$ cat config.mk
export PLATFORM = ihp-sg13g2
export DESIGN_NAME = uart_tx
export DESIGN_NICKNAME = d
export VERILOG_FILES = /design/src/rtl/uart_pkg.sv /design/src/rtl/uart_baud_gen.sv /design/src/rtl/uart_tx.sv
export SDC_FILE = /design/constraint.sdc
export NUM_CORES = 1
export LEC_CHECK = 0
export BUFFER_PORTS_ARGS = -buffer_cell sg13g2_buf_2
export CORE_AREA = 17 17 109 103
export DETAILED_ROUTE_END_ITERATION = 8
export DIE_AREA = 0 0 126 120
export GPL_TIMING_DRIVEN = 0
export SYNTH_ARGS = -nofsm -noshare
export SYNTH_HDL_FRONTEND = slang
export SYNTH_SLANG_ARGS = --single-unit
$ cat constraint.sdc
create_clock -name clk -period 1.3 [get_ports clk]
set_clock_uncertainty 0.1 [all_clocks]
set_input_delay 0.13 -clock clk [delete_from_list [all_inputs] [get_ports clk]]
set_output_delay 0.13 -clock clk [all_outputs]
set_load 0.05 [all_outputs]
$ cat src/rtl/uart_pkg.sv
// uart_pkg: items shared by the UART transmitter and receiver.
//   uart_state_t : frame sequencing states
//   DATA_BITS    : payload bits per frame
//   bit_cycles() : clocks per bit for a given clock and bit rate
package uart_pkg;

  typedef enum logic [1:0] {
    IDLE  = 2'd0,
    START = 2'd1,
    DATA  = 2'd2,
    STOP  = 2'd3
  } uart_state_t;

  localparam int unsigned DATA_BITS = 8;

  // Integer division: the bit period is truncated toward zero.
  function automatic int unsigned bit_cycles(input int unsigned clk_hz,
                                             input int unsigned bps);
    return clk_hz / bps;
  endfunction

endpackage

$ cat src/rtl/uart_baud_gen.sv
// uart_baud_gen: bit-period timer for the UART.
//   clk      : system clock
//   rst      : synchronous reset, active-high
//   clear    : holds the count at zero, so the next bit period starts
//              on the edge after clear drops
//   bit_tick : high on the last clock of each bit period
// Counts 0..BIT_CYCLES-1 and wraps; BIT_CYCLES must be >= 2.
module uart_baud_gen #(
  parameter int unsigned BIT_CYCLES = 6875
) (
  input  logic clk,
  input  logic rst,
  input  logic clear,
  output logic bit_tick
);

  localparam int unsigned CW = (BIT_CYCLES > 2) ? $clog2(BIT_CYCLES) : 1;
  localparam logic [CW-1:0] TERM = CW'(BIT_CYCLES - 1);

  logic [CW-1:0] cnt_q;
  logic [CW-1:0] cnt_d;

  always_comb begin
    cnt_d = cnt_q + 1'b1;
    if (clear || (cnt_q == TERM)) begin
      cnt_d = '0;
    end
  end

  always_ff @(posedge clk) begin
    if (rst) begin
      cnt_q <= '0;
    end else begin
      cnt_q <= cnt_d;
    end
  end

  assign bit_tick = (cnt_q == TERM);

endmodule

$ cat src/rtl/uart_tx.sv
// uart_tx: 8N1 UART transmitter with a one-byte holding register.
//   clk      : system clock
//   rst      : synchronous reset, active-high
//   tx_data  : byte to send, captured on the accept edge
//   tx_valid : tx_data is valid
//   tx_ready : holding register empty (accept = tx_valid && tx_ready)
//   tx       : serial line, registered, idles high
//   busy     : frame in progress or byte pending
//
// state | meaning
// IDLE  | line high, waiting for the holding register to fill
// START | start bit (0) for one bit period
// DATA  | 8 data bits, LSB first
// STOP  | STOP_BITS stop bits (1); reloads from holding if a byte waits
//
// tx and busy are registered from the current state, so the line trails
// the state register by one clock; a byte accepted in IDLE reaches the
// line two clocks after the accept edge.
module uart_tx
  import uart_pkg::*;
#(
  parameter int unsigned CLK_HZ      = 66_000_000,
  parameter int unsigned BITRATE_BPS = 9_600,
  parameter int unsigned BIT_CYCLES  = bit_cycles(CLK_HZ, BITRATE_BPS),
  parameter int unsigned STOP_BITS   = 1
) (
  input  logic       clk,
  input  logic       rst,
  input  logic [7:0] tx_data,
  input  logic       tx_valid,
  output logic       tx_ready,
  output logic       tx,
  output logic       busy
);

  localparam logic [2:0] LAST_DATA = 3'(DATA_BITS - 1);
  localparam logic [2:0] LAST_STOP = 3'(STOP_BITS - 1);

  uart_state_t state_q;
  logic [7:0]  shift_q;
  logic [7:0]  hold_q;
  logic        hold_full_q;
  logic [2:0]  bit_idx_q;
  logic        tx_q;
  logic        busy_q;

  logic        bit_tick;
  logic        accept;

  assign accept   = tx_valid && !hold_full_q;
  assign tx_ready = !hold_full_q;
  assign tx       = tx_q;
  assign busy     = busy_q;

  // Held clear in IDLE so the first bit period starts exactly on the
  // frame's START entry; back-to-back frames rely on the natural wrap.
  uart_baud_gen #(
    .BIT_CYCLES (BIT_CYCLES)
  ) u_baud (
    .clk      (clk),
    .rst      (rst),
    .clear    (state_q == IDLE),
    .bit_tick (bit_tick)
  );

  always_ff @(posedge clk) begin
    if (rst) begin
      state_q     <= IDLE;
      shift_q     <= '0;
      hold_q      <= '0;
      hold_full_q <= 1'b0;
      bit_idx_q   <= '0;
      tx_q        <= 1'b1;
      busy_q      <= 1'b0;
    end else begin
      case (state_q)
        START:   tx_q <= 1'b0;
        DATA:    tx_q <= shift_q[0];
        default: tx_q <= 1'b1;
      endcase
      busy_q <= (state_q != IDLE) || hold_full_q;

      case (state_q)
        IDLE: begin
          if (hold_full_q) begin
            shift_q     <= hold_q;
            hold_full_q <= 1'b0;
            bit_idx_q   <= '0;
            state_q     <= START;
          end
        end
        START: begin
          if (bit_tick) begin
            bit_idx_q <= '0;
            state_q   <= DATA;
          end
        end
        DATA: begin
          if (bit_tick) begin
            shift_q <= shift_q >> 1;
            if (bit_idx_q == LAST_DATA) begin
              bit_idx_q <= '0;
              state_q   <= STOP;
            end else begin
              bit_idx_q <= bit_idx_q + 3'd1;
            end
          end
        end
        STOP: begin
          if (bit_tick) begin
            if (bit_idx_q == LAST_STOP) begin
              bit_idx_q <= '0;
              if (hold_full_q) begin
                shift_q     <= hold_q;
                hold_full_q <= 1'b0;
                state_q     <= START;
              end else begin
                state_q <= IDLE;
              end
            end else begin
              bit_idx_q <= bit_idx_q + 3'd1;
            end
          end
        end
        default: state_q <= IDLE;
      endcase

      // Placed last so a byte arriving on the drain edge wins.
      if (accept) begin
        hold_q      <= tx_data;
        hold_full_q <= 1'b1;
      end
    end
  end

endmodule

# --- Yosys cells after proc, flatten, opt, wreduce, memory -nomap -nowiden ---
# Index checks and enable logic that the tools add are counted.
word_totals:
  register_bits: 37
  inputBits: 11
  output_inout_bits: 3
  word_cells: 62
op_classes:
  add_sub_neg: 2
  n_eq_ne: 13
  muxes: 25
  reduce_logical: 14
op_table:
  columns: ["operator", "count"]
  rows:
  - ["$mux W8", 4]
  - ["$pmux W8 S3", 1]
  - ["$mux W3", 6]
  - ["$add A13 B1 Y13 const B", 1]
  - ["$eq A13 B13 Y1 const B", 1]
  - ["$mux W2", 6]
  - ["$ne A2 B2 Y1 const B", 6]
  - ["$pmux W3 S4", 1]
  - ["$pmux W2 S4", 1]
  - ["$reduce_and A4 Y1", 2]
  - ["$ne A3 B3 Y1 const B", 2]
  - ["$reduce_and A6 Y1", 1]
  - ["$reduce_bool A3 Y1", 2]
  - ["$eq A2 B2 Y1 const B", 2]
  - ["$mux W1", 4]
  - ["$pmux W1 S2", 2]
  - ["$add A3 B1 Y3 const B", 1]
  - ["$eq A3 B3 Y1 const B", 1]
  - ["$logic_not A3 Y1", 1]
  - ["$reduce_and A3 Y1", 1]
  - ["$eq A2 B1 Y1 const B", 1]
  - ["$logic_not A2 Y1", 1]
  - ["$logic_or A1 B1 Y1", 2]
  - ["$reduce_bool A2 Y1", 1]
  - ["3 further kinds", 3]

# --- Logic depth before layout (Yosys ltp) ---
# Gate-level depths: netlist (run 1).
depth:
  word_depth: 5
  mapped_depth: 7
  depth_no_buf: 5

# --- Hierarchy ---
# Synthesis (run 1) repeated with hierarchy kept, for this count alone.
unflattened:
  hier_cells: 198
  hier_area_um2: 3438.3
modules_own_cells:
  columns: ["module", "instances", "cells_per_inst", "area_per_inst_um2", "seq_area_each_um2"]
  rows:
  - ["uart_tx", 1, 131, 2219.0, 1175.7]
  - ["uart_baud_gen", 1, 67, 1219.3, 636.9]

# --- Least setup slack after synthesis (run 1) ---
# OpenSTA, ideal clock, no wires.
synth_timing:
  path_type: "reg-to-reg"
  startpoint: "reg state_q[1]"
  endpoint: "reg shift_q[0]"
  setup_ps: 138
  t_arrival_ps: 860
  required_ps: 1062
  slack_ps: 202
  path_stages_with_launch: 8
  path_buffers: 2
  period_less_slack_ps: 1098
  path_cell_list: "dfrbpq_1 -> buf_8 -> and2_1 -> a221oi_1 -> nand3b_1 -> buf_4 -> nand2b_2 -> a221oi_1"
synth_via:
  elab_chain_cells: 3
  elab_cells_between_ends: 9
  classes_between: "eq/ne (5); mux (1); reduce/logical (3)"
synth_lines:
  columns: ["item", "line_no", "source"]
  rows:
  - ["start: declaration", "uart_tx.sv:39", "uart_state_t state_q;"]
  - ["start signal: assignment", "uart_tx.sv:68", "state_q <= IDLE;"]
  - ["start signal: assignment", "uart_tx.sv:89", "state_q <= START;"]
  - ["start signal: assignment", "uart_tx.sv:95", "state_q <= DATA;"]
  - ["$eq A2 B2 Y1 / $logic_not A2 Y1 (equally long branches)", "uart_tx.sv:83", "case (state_q)"]
  - ["$ne A2 B2 Y1 (no source line) / $reduce_bool A3 Y1 (equally long branches)", null, null]
  - ["$reduce_and A4 Y1 (no source line)", null, null]
  - ["end signal: assignment", "uart_tx.sv:86", "shift_q <= hold_q;"]
  - ["end signal: assignment", "uart_tx.sv:100", "shift_q <= shift_q >> 1;"]
  - ["end signal: assignment", "uart_tx.sv:114", "shift_q <= hold_q;"]
  - ["end: declaration", "uart_tx.sv:40", "logic [7:0] shift_q;"]
# Parallel ways exist; a longest one is shown, timed or not.
# A chain may end at the register's enable or synchronous reset.

# --- Worst setup path in the final report (run 1) ---
layout_timing:
  startpoint: "reg state_q[1]"
  endpoint: "reg shift_q[7]"
# The elaborated chain is that of the path after synthesis.

==> results of run 1 <==
synth_stat cells (2+ instances only):
master,instances,area (um2)
inv_1,5,27.22
xnor2_1,3,43.55
and4_1,2,29.03
xor2_1,8,116.1
a221oi_1,8,116.1
a21oi_1,21,190.5
nand4_1,5,54.43
nor2b_1,2,18.14
o21ai_1,5,45.36
dfrbpq_1,37,1813
buf_8,2,47.17
and2_1,14,127.0
nand3_1,5,45.36
nor2_1,22,159.7
nand2b_1,6,54.43
buf_1,2,14.52
a21o_1,3,38.10
nor3_2,2,32.66
nand2_1,28,203.2
nor3_1,4,36.29
layer usage:
metal,GRT usage (%),vias up
Metal4,0,0
Metal1,-,846
Metal3,8.890,19
Metal2,13.46,666
Metal5,0,-
worst max-delay path, cell delays in order (launching register included):
cell	delay, ns
dfrbpq_1	0.19
buf_8	0.08
buf_8	0.07
nor2_2	0.03
and2_1	0.08
buf_2	0.09
buf_8	0.09
nand2b_2	0.17
buf_1	0.11
o21ai_1	0.09
metrics by stage:
step                      hold slack (ns)  area (um2)  utilization [%]   TNS (ns)
after global routing              0.06895        4284            56.19  -0.007869
after CTS                         0.05747        4144            54.36          0
final                             0.07060        4284            56.19          0
after floorplan                    0.1358        3625                -          0
after detailed placement           0.1857        3801            49.86     -2.644
after global placement             0.1850        3743            49.10          0
layout make-up:
cell class | count | share of cell area, %
repair buffers | 44 | 11.22
clock buffers | 9 | 3.050
clock inverters | 3 | 0.3812
inverters | 5 | 0.6353
tie cells | 37 | 6.269
multi-input cells | 147 | 34.35
flip-flops and latches | 37 | 42.44
plain buffers | 5 | 1.652
cell families (layout without fill, tap and decap cells):
| group | count (synthesis) | in the layout | share of synthesized area [%] |
|---|---|---|---|
| buffers and inverters | 11 | 66 | 3.344 |
| AOI/OAI and AO/OA | 37 | 37 | 11.60 |
| DFF | 37 | 37 | 53.88 |
| other | 1 | 37 | 0.2157 |
| xor gates and xnor gates | 11 | 11 | 4.746 |
| and+or+nand+nor | 98 | 98 | 25.67 |
| muxes | 1 | 1 | 0.5394 |
repair_timing:
item | CTS | global route
hold buffers | 8 | 0
setup endpoints to repair | 19 | 21
setup buffers | 4 | 11
pin swaps | 3 | 10
endpoints found under the hold margin | 8 | 0
resized for setup | 9 | 13
sequential cells by signal, indices dropped and copies added (netlist names):
name and cells:
state_q 2, hold_q 8, hold_full_q 1, busy 1
bit_idx_q 3, tx 1, u_baud.cnt_q 13, shift_q 8
worst max path at each step:
stage	from	endpoint	slack, ns	cells after the start
after floorplan	state_q[1]	shift_q[0]	0.20	7
final	state_q[1]	shift_q[7]	0.06	9
after detailed placement	state_q[1]	shift_q[4]	-0.17	8
after CTS	state_q[1]	shift_q[4]	0.002	8
after global placement	state_q[0]	shift_q[4]	0.04	6
after global routing	state_q[1]	shift_q[3]	-0.008	8
where the power goes:
group | switching [mW] | internal, mW | total (mW)
registers | 0.0172 | 1.59 | 1.60
logic | 0.0804 | 0.0666 | 0.147
clock network | 0.257 | 0.260 | 0.518
total | 0.355 | 1.91 | 2.27
==> qor.yml, run 1 <==
drt-pass1-iter-count: 4
fp.dieH_um: 120
crit_required_ns: 1.29
syn_avg_cell_area_um2: 17.16
holdCritStartpoint: "rst"
fmax_ghz: 0.8082
top_layer: "Metal4"
start_util_pct: 44.12
r2r-end: "shift_q[7]"
r2r_setup_slack_ns: 0.06
multi_input_comb_area_um2: 1471
layout_common_cells: "tiehi (37), dfrbpq_1 (34), nand2_1 (27), a21oi_1 (21), nor2_1 (21)"
hold_path.class: "input port to flop"
r2r_start: "state_q[1]"
synth_cells: 196
grt_max_degree: 9
maxCapViolations: 0
grt.total_usage_pct: 5.446
gp_congestion: 0.4909
htreeDepth: 3
vias: 1531
clk_latency_ns: 0.22
cts_buffers: 9
drv_fanout: 0
rsz0062_at_grt: "true"
holdPathEnd: "bit_idx_q[0]"
synth_seq_area_share_pct: 53.88
ys_ff_latch: 37
metal3_wirelength_um: 2491
grt_pass1_wl_um: 9014
cts.reportedPaths.clkPinSlew_ns: 0.04
drc_errors: 0
cts_tree: "done"
metal2_length_um: 2855
max_slew_margin_pct: 87.60
taps: 0
diodes: 0
finalPower_mw: 2.268
wirelength_um: 5422
leakage_nw: 224.7
drtIter0Drc: 93
postRouteAntennaNets: 0
final_common_cell: "tiehi"
first_global_vias: 1524
register_area_um2: 1818
nets: 297
min_period_ns: 1.237
syn_to_final_growth_pct: 27.35
synth_cell_type_count: 32
drive_gt1_share_pct: 16.38
synth_area_um2: 3364
synth_ff_type: "dfrbpq_1"
finalHoldViolCount: 0
post_drt_wl_per_cell_um: 18.89
wl_metal4_um: 76
peakVddDrop_v: 0.003517
die_w_um: 126
core_um2: 7624
cp-end-kind: "flop"
post-place-ws_ns: -0.1714
r2r_cells: 9
n_fill_cell: 441
die-area_um2: 15120
ys_warn_count: 1
slew_violations: 0
cts_buffer_depth: 2
post-route-period-util_pct: 95.18
dp_hpwl_um: 3806
row_count: 22
antenna_found_initial: 0
worstPathArrival_ns: 1.23
grt_overflow: 0
io_buffers: 13
worstSetupStartpointType: "flop"
tightest_slew_ns: 0.3110
worstPathMaxFanout: 8
setup_viol: 0
finalNonFillerCells: 287
finalWorstSetupSlack_ns: 0.06270
ios: 14
outcome: "complete, no violations"
viasPerCell: 5.334
clockRootBuffer: "buf_4"
cts_sinks: 37
hold_depth: 3
critPathKind: "flop to flop"
pwr_density_cell_nw_per_um2: 529.4
placed_cells: 253
Power figures use the tool's default switching activity.
==> run 2: changes to the inputs <==
- CTS_CLUSTER_SIZE: not set -> 5
- clock period: 1.3 -> 1.59 ns (I/O delays scaled with it)
==> run 2 against run 1 <==
  * Clock-buffer cell count is the same
  * Sequential cell count is the same
  * Critical path type unchanged
  * First-iteration DRC count shrank 2.2%
==> qor.yml, run 2 (synthesized netlist as in run 1, its figures left out) <==
outcome: "complete, no violations"  # unchanged
leakage_nw: 233.2  # was 224.7 nW
r2r_setup_slack_ns: 0.19  # was 0.06 ns
layout_common_cells: "dfrbpq_1 (37), tiehi (37), nand2_1 (28), a21oi_1 (21), nor2_1 (21)"  # was tiehi (37), dfrbpq_1 (34), nand2_1 (27), a21oi_1 (21), nor2_1 (21)
start_util_pct: 44.12  # unchanged
fp.dieH_um: 120  # unchanged
post-cts-setup-buffer-count: 0  # was 4
drv_fanout: 0  # unchanged
hold_depth: 3  # unchanged
taps: 0  # unchanged
tns_ns: 0  # unchanged
startpoint: "u_baud.cnt_q[2]"  # was state_q[1]
slew_violations: 0  # unchanged
viasPerCell: 5.419  # was 5.334
syn_to_final_growth_pct: 20.93  # was 27.35%
post-place-ws_ns: 0.1186  # was -0.1714 ns
first_global_vias: 1488  # was 1524
max_slew_margin_pct: 87.69  # was 87.60%
largest-register: "u_baud.cnt_q"  # unchanged
nets: 282  # was 297
slowest_delay_ns: 0.25  # was 0.19 ns
dp_hpwl_um: 3806  # unchanged
io_buffers: 13  # unchanged
timing.hold.ws_ns: 0.009979  # was 0.07060 ns
gp_congestion: 0.4909  # unchanged
wl_metal4_um: 69  # was 76 um
fmax_ghz: 0.7138  # was 0.8082 GHz
grt.total_usage_pct: 5.316  # was 5.446%
drt-pass1-iter-count: 4  # unchanged
holdCritStartpoint: "tx_data[7]"  # was rst
peakVddDrop_v: 0.002823  # was 0.003517 V
top_regs: "u_baud.cnt_q: 13 flops, hold_q: 8 flops, shift_q: 8 flops"  # unchanged
hold_path.class: "input port to flop"  # unchanged
metal2_length_um: 2725  # was 2855 um
post_dp_cell_area_um2: 3801  # unchanged
clk_latency_ns: 0.23  # was 0.22 ns
maxCapViolations: 0  # unchanged
postRouteAntennaNets: 0  # unchanged
seqPwrFrac_pct: 71.0  # was 70.7%
r2r_start: "u_baud.cnt_q[2]"  # was state_q[1]
post_drt_wl_per_cell_um: 19.22  # was 18.89 um
tightest_slew_ns: 0.3087  # was 0.3110 ns
drtIter0Drc: 91  # was 93
metal3_wirelength_um: 2434  # was 2491 um
rsz0062_at_grt: "false"  # was true
r2r_cells: 7  # was 9
p_sw_uw: 290.1  # was 354.7 uW
critPathKind: "flop to flop"  # unchanged
cts_sinks: 37  # unchanged
wirelength_um: 5229  # was 5422 um
top_layer: "Metal4"  # unchanged
cts_buffer_depth: 2  # unchanged
crit_required_ns: 1.60  # was 1.29 ns
design_area_um2: 4068  # was 4284 um2
swShare_pct: 15.72  # was 15.64%
post-route-period-util_pct: 88.11  # was 95.18%
cp-end-kind: "flop"  # unchanged
critPathBufInv: 2  # was 5
holdPathEnd: "hold_q[7]"  # was bit_idx_q[0]
vias: 1474  # was 1531
core_um2: 7624  # unchanged
cts.reportedPaths.clkPinSlew_ns: 0.04  # about the same
die-area_um2: 15120  # unchanged
combPwrFrac_pct: 6.0  # was 6.5%
worstSetupStartpointType: "flop"  # unchanged
clockRootBuffer: "buf_4"  # unchanged
drc_errors: 0  # unchanged
grt_max_degree: 9  # unchanged
largest_reg_flops: 13  # unchanged
r2r-end: "u_baud.cnt_q[5]"  # was shift_q[7]
cts_buffers: 9  # unchanged
worstPathArrival_ns: 1.41  # was 1.23 ns
cp_slowest_cell: "and4_2"  # was dfrbpq_1
ios: 14  # unchanged
finalWorstSetupSlack_ns: 0.1890  # was 0.06270 ns
clockPowerShare_pct: 23.1  # was 22.8%
antenna_found_initial: 0  # unchanged
htreeDepth: 3  # unchanged
min_period_ns: 1.401  # was 1.237 ns
die_w_um: 126  # unchanged
setup_viol: 0  # unchanged
row_count: 22  # unchanged
pwr_density_cell_nw_per_um2: 453.7  # was 529.4 nW/um2
p_int_mw: 1.555  # was 1.913 mW
grt_overflow: 0  # unchanged
cts_tree: "done"  # unchanged
finalHoldViolCount: 0  # unchanged
drive_gt1_share_pct: 12.50  # was 16.38%
final_core_util_pct: 53.36  # was 56.19%
worstPathMaxFanout: 8  # unchanged
worstPathCellList: "nor3_1, and4_2, and2_1, or3_2, buf_8, buf_1, nor2_1"  # was buf_8, buf_8, nor2_2, and2_1, buf_2, buf_8, nand2b_2, buf_1, o21ai_1
cpLargestDelayFamily: "simple AND/OR/NAND/NOR gates"  # was buffers and inverters
grt_pass1_wl_um: 8719  # was 9014 um
diodes: 0  # unchanged
worstSetupPathDepth: 7  # was 9
-- run 2: cell types whose count changed in the layout (fill, tap and decap cells not counted), sizes merged --
cell / change
buf: -14
dlygate4sd3: -1
-- run 2: worst max-delay path by stage --
stage | end | slack, ns
detailed placement | shift_q[4] | 0.12
global route | u_baud.cnt_q[11] | 0.05
finish | u_baud.cnt_q[5] | 0.19
CTS | shift_q[4] | 0.09
global placement | shift_q[4] | 0.33
floorplan | shift_q[0] | 0.49
-- run 2: power by group through the flow --
stage / logic, mW / registers, mW / clock network (mW)
3_3_place_gp: 0.0938 / 1.32 / 0
2_1_floorplan: 0.0638 / 1.32 / 0
5_1_grt: 0.125 / 1.31 / 0.487
6_report: 0.110 / 1.31 / 0.425
4_1_cts: 0.108 / 1.31 / 0.441
3_5_place_dp: 0.0986 / 1.32 / 0
-- run 2: final cells by class --
cell class              count  area, um2
inverters                   5      27.22
plain buffers               6      85.28
clock buffers               9      130.6
clock inverters             3      16.33
flip-flops and latches     37       1813
fillers                   456       3556
repair buffers             28      292.1
multi-input cells         147       1435
tie cells                  37      268.5
-- run 2: tightest hold or removal path: stages --
cell     delay (ns)
buf_2          0.06
nand2_1        0.03
a21oi_1        0.05
-- run 2: per-stage QoR --
step | instances | total power, mW
after floorplan | 232 | 1.388
after global placement | 245 | 1.418
final | 272 | 1.846
after global routing | 272 | 1.923
after detailed placement | 253 | 1.423
after CTS | 271 | 1.858
-- run 2: layer usage --
metal / vias to the layer above / track usage [%]
Metal1: 816 / -
Metal2: 637 / 13.02
Metal3: 21 / 8.772
Metal4: 0 / 0
Metal5: - / 0
-- run 2: timing repair --
action,4_1_cts,5_1_grt
hold endpoints to repair,6,1
gates resized for setup,0,2
hold buffers,6,1
setup endpoints to repair,0,8
==> run 3: changes to the inputs <==
- CELL_PAD_IN_SITES_DETAIL_PLACEMENT: not set -> 0
- CELL_PAD_IN_SITES_GLOBAL_PLACEMENT: not set -> 1
- PLACE_DENSITY_LB_ADDON: not set -> 0.1
==> run 3 against run 2 <==
  * Register-to-register slack worse by 0.06 ns
  * Setup slack worse by 0.059 ns
  * Total power is 0.39% lower
  * Global-route usage is 0.11 points higher
  * Combinational power hardly changed
  * Sequential share of layout area is 0.34 points higher
  * Largest power group unchanged
  * Via count is 0.88% lower
  * Critical path depth is 2 higher
  * Final area is 0.76% lower
  * Sequential cell count stayed put
  * Hold slack worse by 0.0038 ns
  * Clock-buffer cell count stayed put
==> qor.yml, run 3 (synthesized netlist as in run 1, its figures left out) <==
dp_hpwl_um: 3985  # was 3806 um
grt.total_usage_pct: 5.426  # was 5.316%
post-route-period-util_pct: 91.82  # was 88.11%
diodes: 0  # unchanged
worstSetupStartpointType: "flop"  # unchanged
crit_required_ns: 1.57  # was 1.60 ns
top_regs: "u_baud.cnt_q: 13 flops, hold_q: 8 flops, shift_q: 8 flops"  # unchanged
cts_sinks: 37  # unchanged
cts_tree: "done"  # unchanged
grt_pass1_wl_um: 8949  # was 8719 um
finalHoldViolCount: 0  # unchanged
worstPathMaxFanout: 8  # unchanged
holdCritStartpoint: "tx_data[2]"  # was tx_data[7]
drt-pass1-iter-count: 4  # unchanged
cts.reportedPaths.clkPinSlew_ns: 0.04  # about the same
tns_ns: 0  # unchanged
rsz0062_at_grt: "false"  # unchanged
drv_fanout: 0  # unchanged
clk_latency_ns: 0.22  # was 0.23 ns
cts_buffers: 9  # unchanged
maxCapViolations: 0  # unchanged
metal2_length_um: 2689  # was 2725 um
metal3_wirelength_um: 2627  # was 2434 um
wl_metal4_um: 46  # was 69 um
start_util_pct: 44.12  # unchanged
r2r-end: "shift_q[6]"  # was u_baud.cnt_q[5]
wirelength_um: 5363  # was 5229 um
first_global_vias: 1550  # was 1488
worstPathCellList: "buf_8, buf_2, nor2b_2, buf_2, a221oi_1, nand3b_1, buf_4, nand2b_2, a221oi_1"  # was nor3_1, and4_2, and2_1, or3_2, buf_8, buf_1, nor2_1
drtIter0Drc: 30  # was 91
cp-end-kind: "flop"  # unchanged
row_count: 22  # unchanged
startpoint: "state_q[1]"  # was u_baud.cnt_q[2]
setup_viol: 0  # unchanged
max_slew_margin_pct: 86.96  # was 87.69%
antenna_found_initial: 0  # unchanged
largest-register: "u_baud.cnt_q"  # unchanged
syn_to_final_growth_pct: 20.01  # was 20.93%
final_core_util_pct: 52.95  # was 53.36%
r2r_start: "state_q[1]"  # was u_baud.cnt_q[2]
r2r_setup_slack_ns: 0.13  # was 0.19 ns
clockRootBuffer: "buf_4"  # unchanged
post_drt_wl_per_cell_um: 19.86  # was 19.22 um
leakage_nw: 234.9  # was 233.2 nW
ios: 14  # unchanged
n_fill_cell: 460  # was 456
cts_buffer_depth: 2  # unchanged
htreeDepth: 3  # unchanged
fp.dieH_um: 120  # unchanged
critPathKind: "flop to flop"  # unchanged
die-area_um2: 15120  # unchanged
slew_violations: 0  # unchanged
core_um2: 7624  # unchanged
viasPerCell: 5.411  # was 5.419
slowest_delay_ns: 0.18  # was 0.25 ns
post-cts-setup-buffer-count: 0  # unchanged
pwr_density_cell_nw_per_um2: 455.4  # was 453.7 nW/um2
die_w_um: 126  # unchanged
grt_max_degree: 9  # unchanged
cpLargestDelayFamily: "buffers and inverters"  # was simple AND/OR/NAND/NOR gates
gp_congestion: 0.4892  # was 0.4909
nets: 280  # was 282
worstPathArrival_ns: 1.44  # was 1.41 ns
drive_gt1_share_pct: 12.96  # was 12.50%
grt_overflow: 0  # unchanged
peakVddDrop_v: 0.003913  # was 0.002823 V
tightest_slew_ns: 0.3269  # was 0.3087 ns
postRouteAntennaNets: 0  # unchanged
taps: 0  # unchanged
worstSetupPathDepth: 9  # was 7
finalPower_mw: 1.839  # was 1.846 mW
cp_slowest_cell: "dfrbpq_1"  # was and4_2
worstSetupEndpoint: "shift_q[6]"  # was u_baud.cnt_q[5]
min_period_ns: 1.460  # was 1.401 ns
layout_common_cells: "dfrbpq_1 (37), tiehi (37), nand2_1 (28), a21oi_1 (21), nor2_1 (21)"  # unchanged
largest_reg_flops: 13  # unchanged
vias: 1461  # was 1474
outcome: "complete, no violations"  # unchanged
fmax_ghz: 0.6849  # was 0.7138 GHz
critPathBufInv: 4  # was 2
r2r_cells: 9  # was 7
drc_errors: 0  # unchanged
io_buffers: 13  # unchanged
hold_path.class: "input port to flop"  # unchanged
[run 3: changes by cell type in the layout (fill, tap and decap cells not counted), sizes merged]
cell / change
dlygate4sd3: -2
[run 3: through the flow]
| step | std cells | cell area (um2) | worst slack, ns | hold WS [ns] |
|---|---|---|---|---|
| 6_report | 270 | 4037 | 0.1300 | 0.006142 |
| 5_1_grt | 270 | 4037 | 0.01276 | 0.004034 |
| 4_1_cts | 268 | 3997 | 0.03230 | 0.0005010 |
| 3_5_place_dp | 253 | 3801 | 0.05129 | 0.2006 |
| 3_3_place_gp | 245 | 3743 | 0.3191 | 0.1912 |
| 2_1_floorplan | 232 | 3625 | 0.4918 | 0.1648 |
[run 3: area by class of cell]
class                           count  area, um2  area share (%)
Clock inverter                      3      16.33          0.4045
Multi-Input combinational cell    147       1435           35.55
Inverter                            5      27.22          0.6742
Sequential cell                    37       1813           44.90
Timing Repair Buffer               26      261.3           6.472
Tie cell                           37      268.5           6.652
Buffer                              6      85.28           2.112
Clock buffer                        9      130.6           3.236
[run 3: tightest hold or removal path, stage by stage]
cell and delay [ns]:
buf_2 0.06, nand2_1 0.03, a21oi_1 0.05
[run 3: how the worst min path moves through the flow]
| stage | depth (start not counted) | to |
|---|---|---|
| 2_1_floorplan | 2 | hold_q[0] |
| 3_3_place_gp | 2 | shift_q[7] |
| 3_5_place_dp | 1 | u_baud.cnt_q[0] |
| 4_1_cts | 3 | hold_q[2] |
| 5_1_grt | 3 | hold_q[2] |
| 6_report | 3 | hold_q[2] |
[run 3: where the power goes]
part / switching [mW] / total, mW / internal [mW]
registers: 0.0140 / 1.31 / 1.30
clock network: 0.207 / 0.420 / 0.213
logic: 0.0645 / 0.109 / 0.0445
[run 3: repair_timing]
item                                   in CTS  in global routing
gates resized for setup                     0                  3
endpoints found under the hold margin       3                  2
setup endpoints to repair                   0                 11
hold buffers                                3                  2
[run 3: layer usage]
| metal | share of wire, % | track usage (%) |
|---|---|---|
| Metal2 | 50 | 12.47 |
| Metal3 | 49 | 9.554 |
| Metal4 | 0.86 | 0 |
| Metal5 | 0 | 0 |
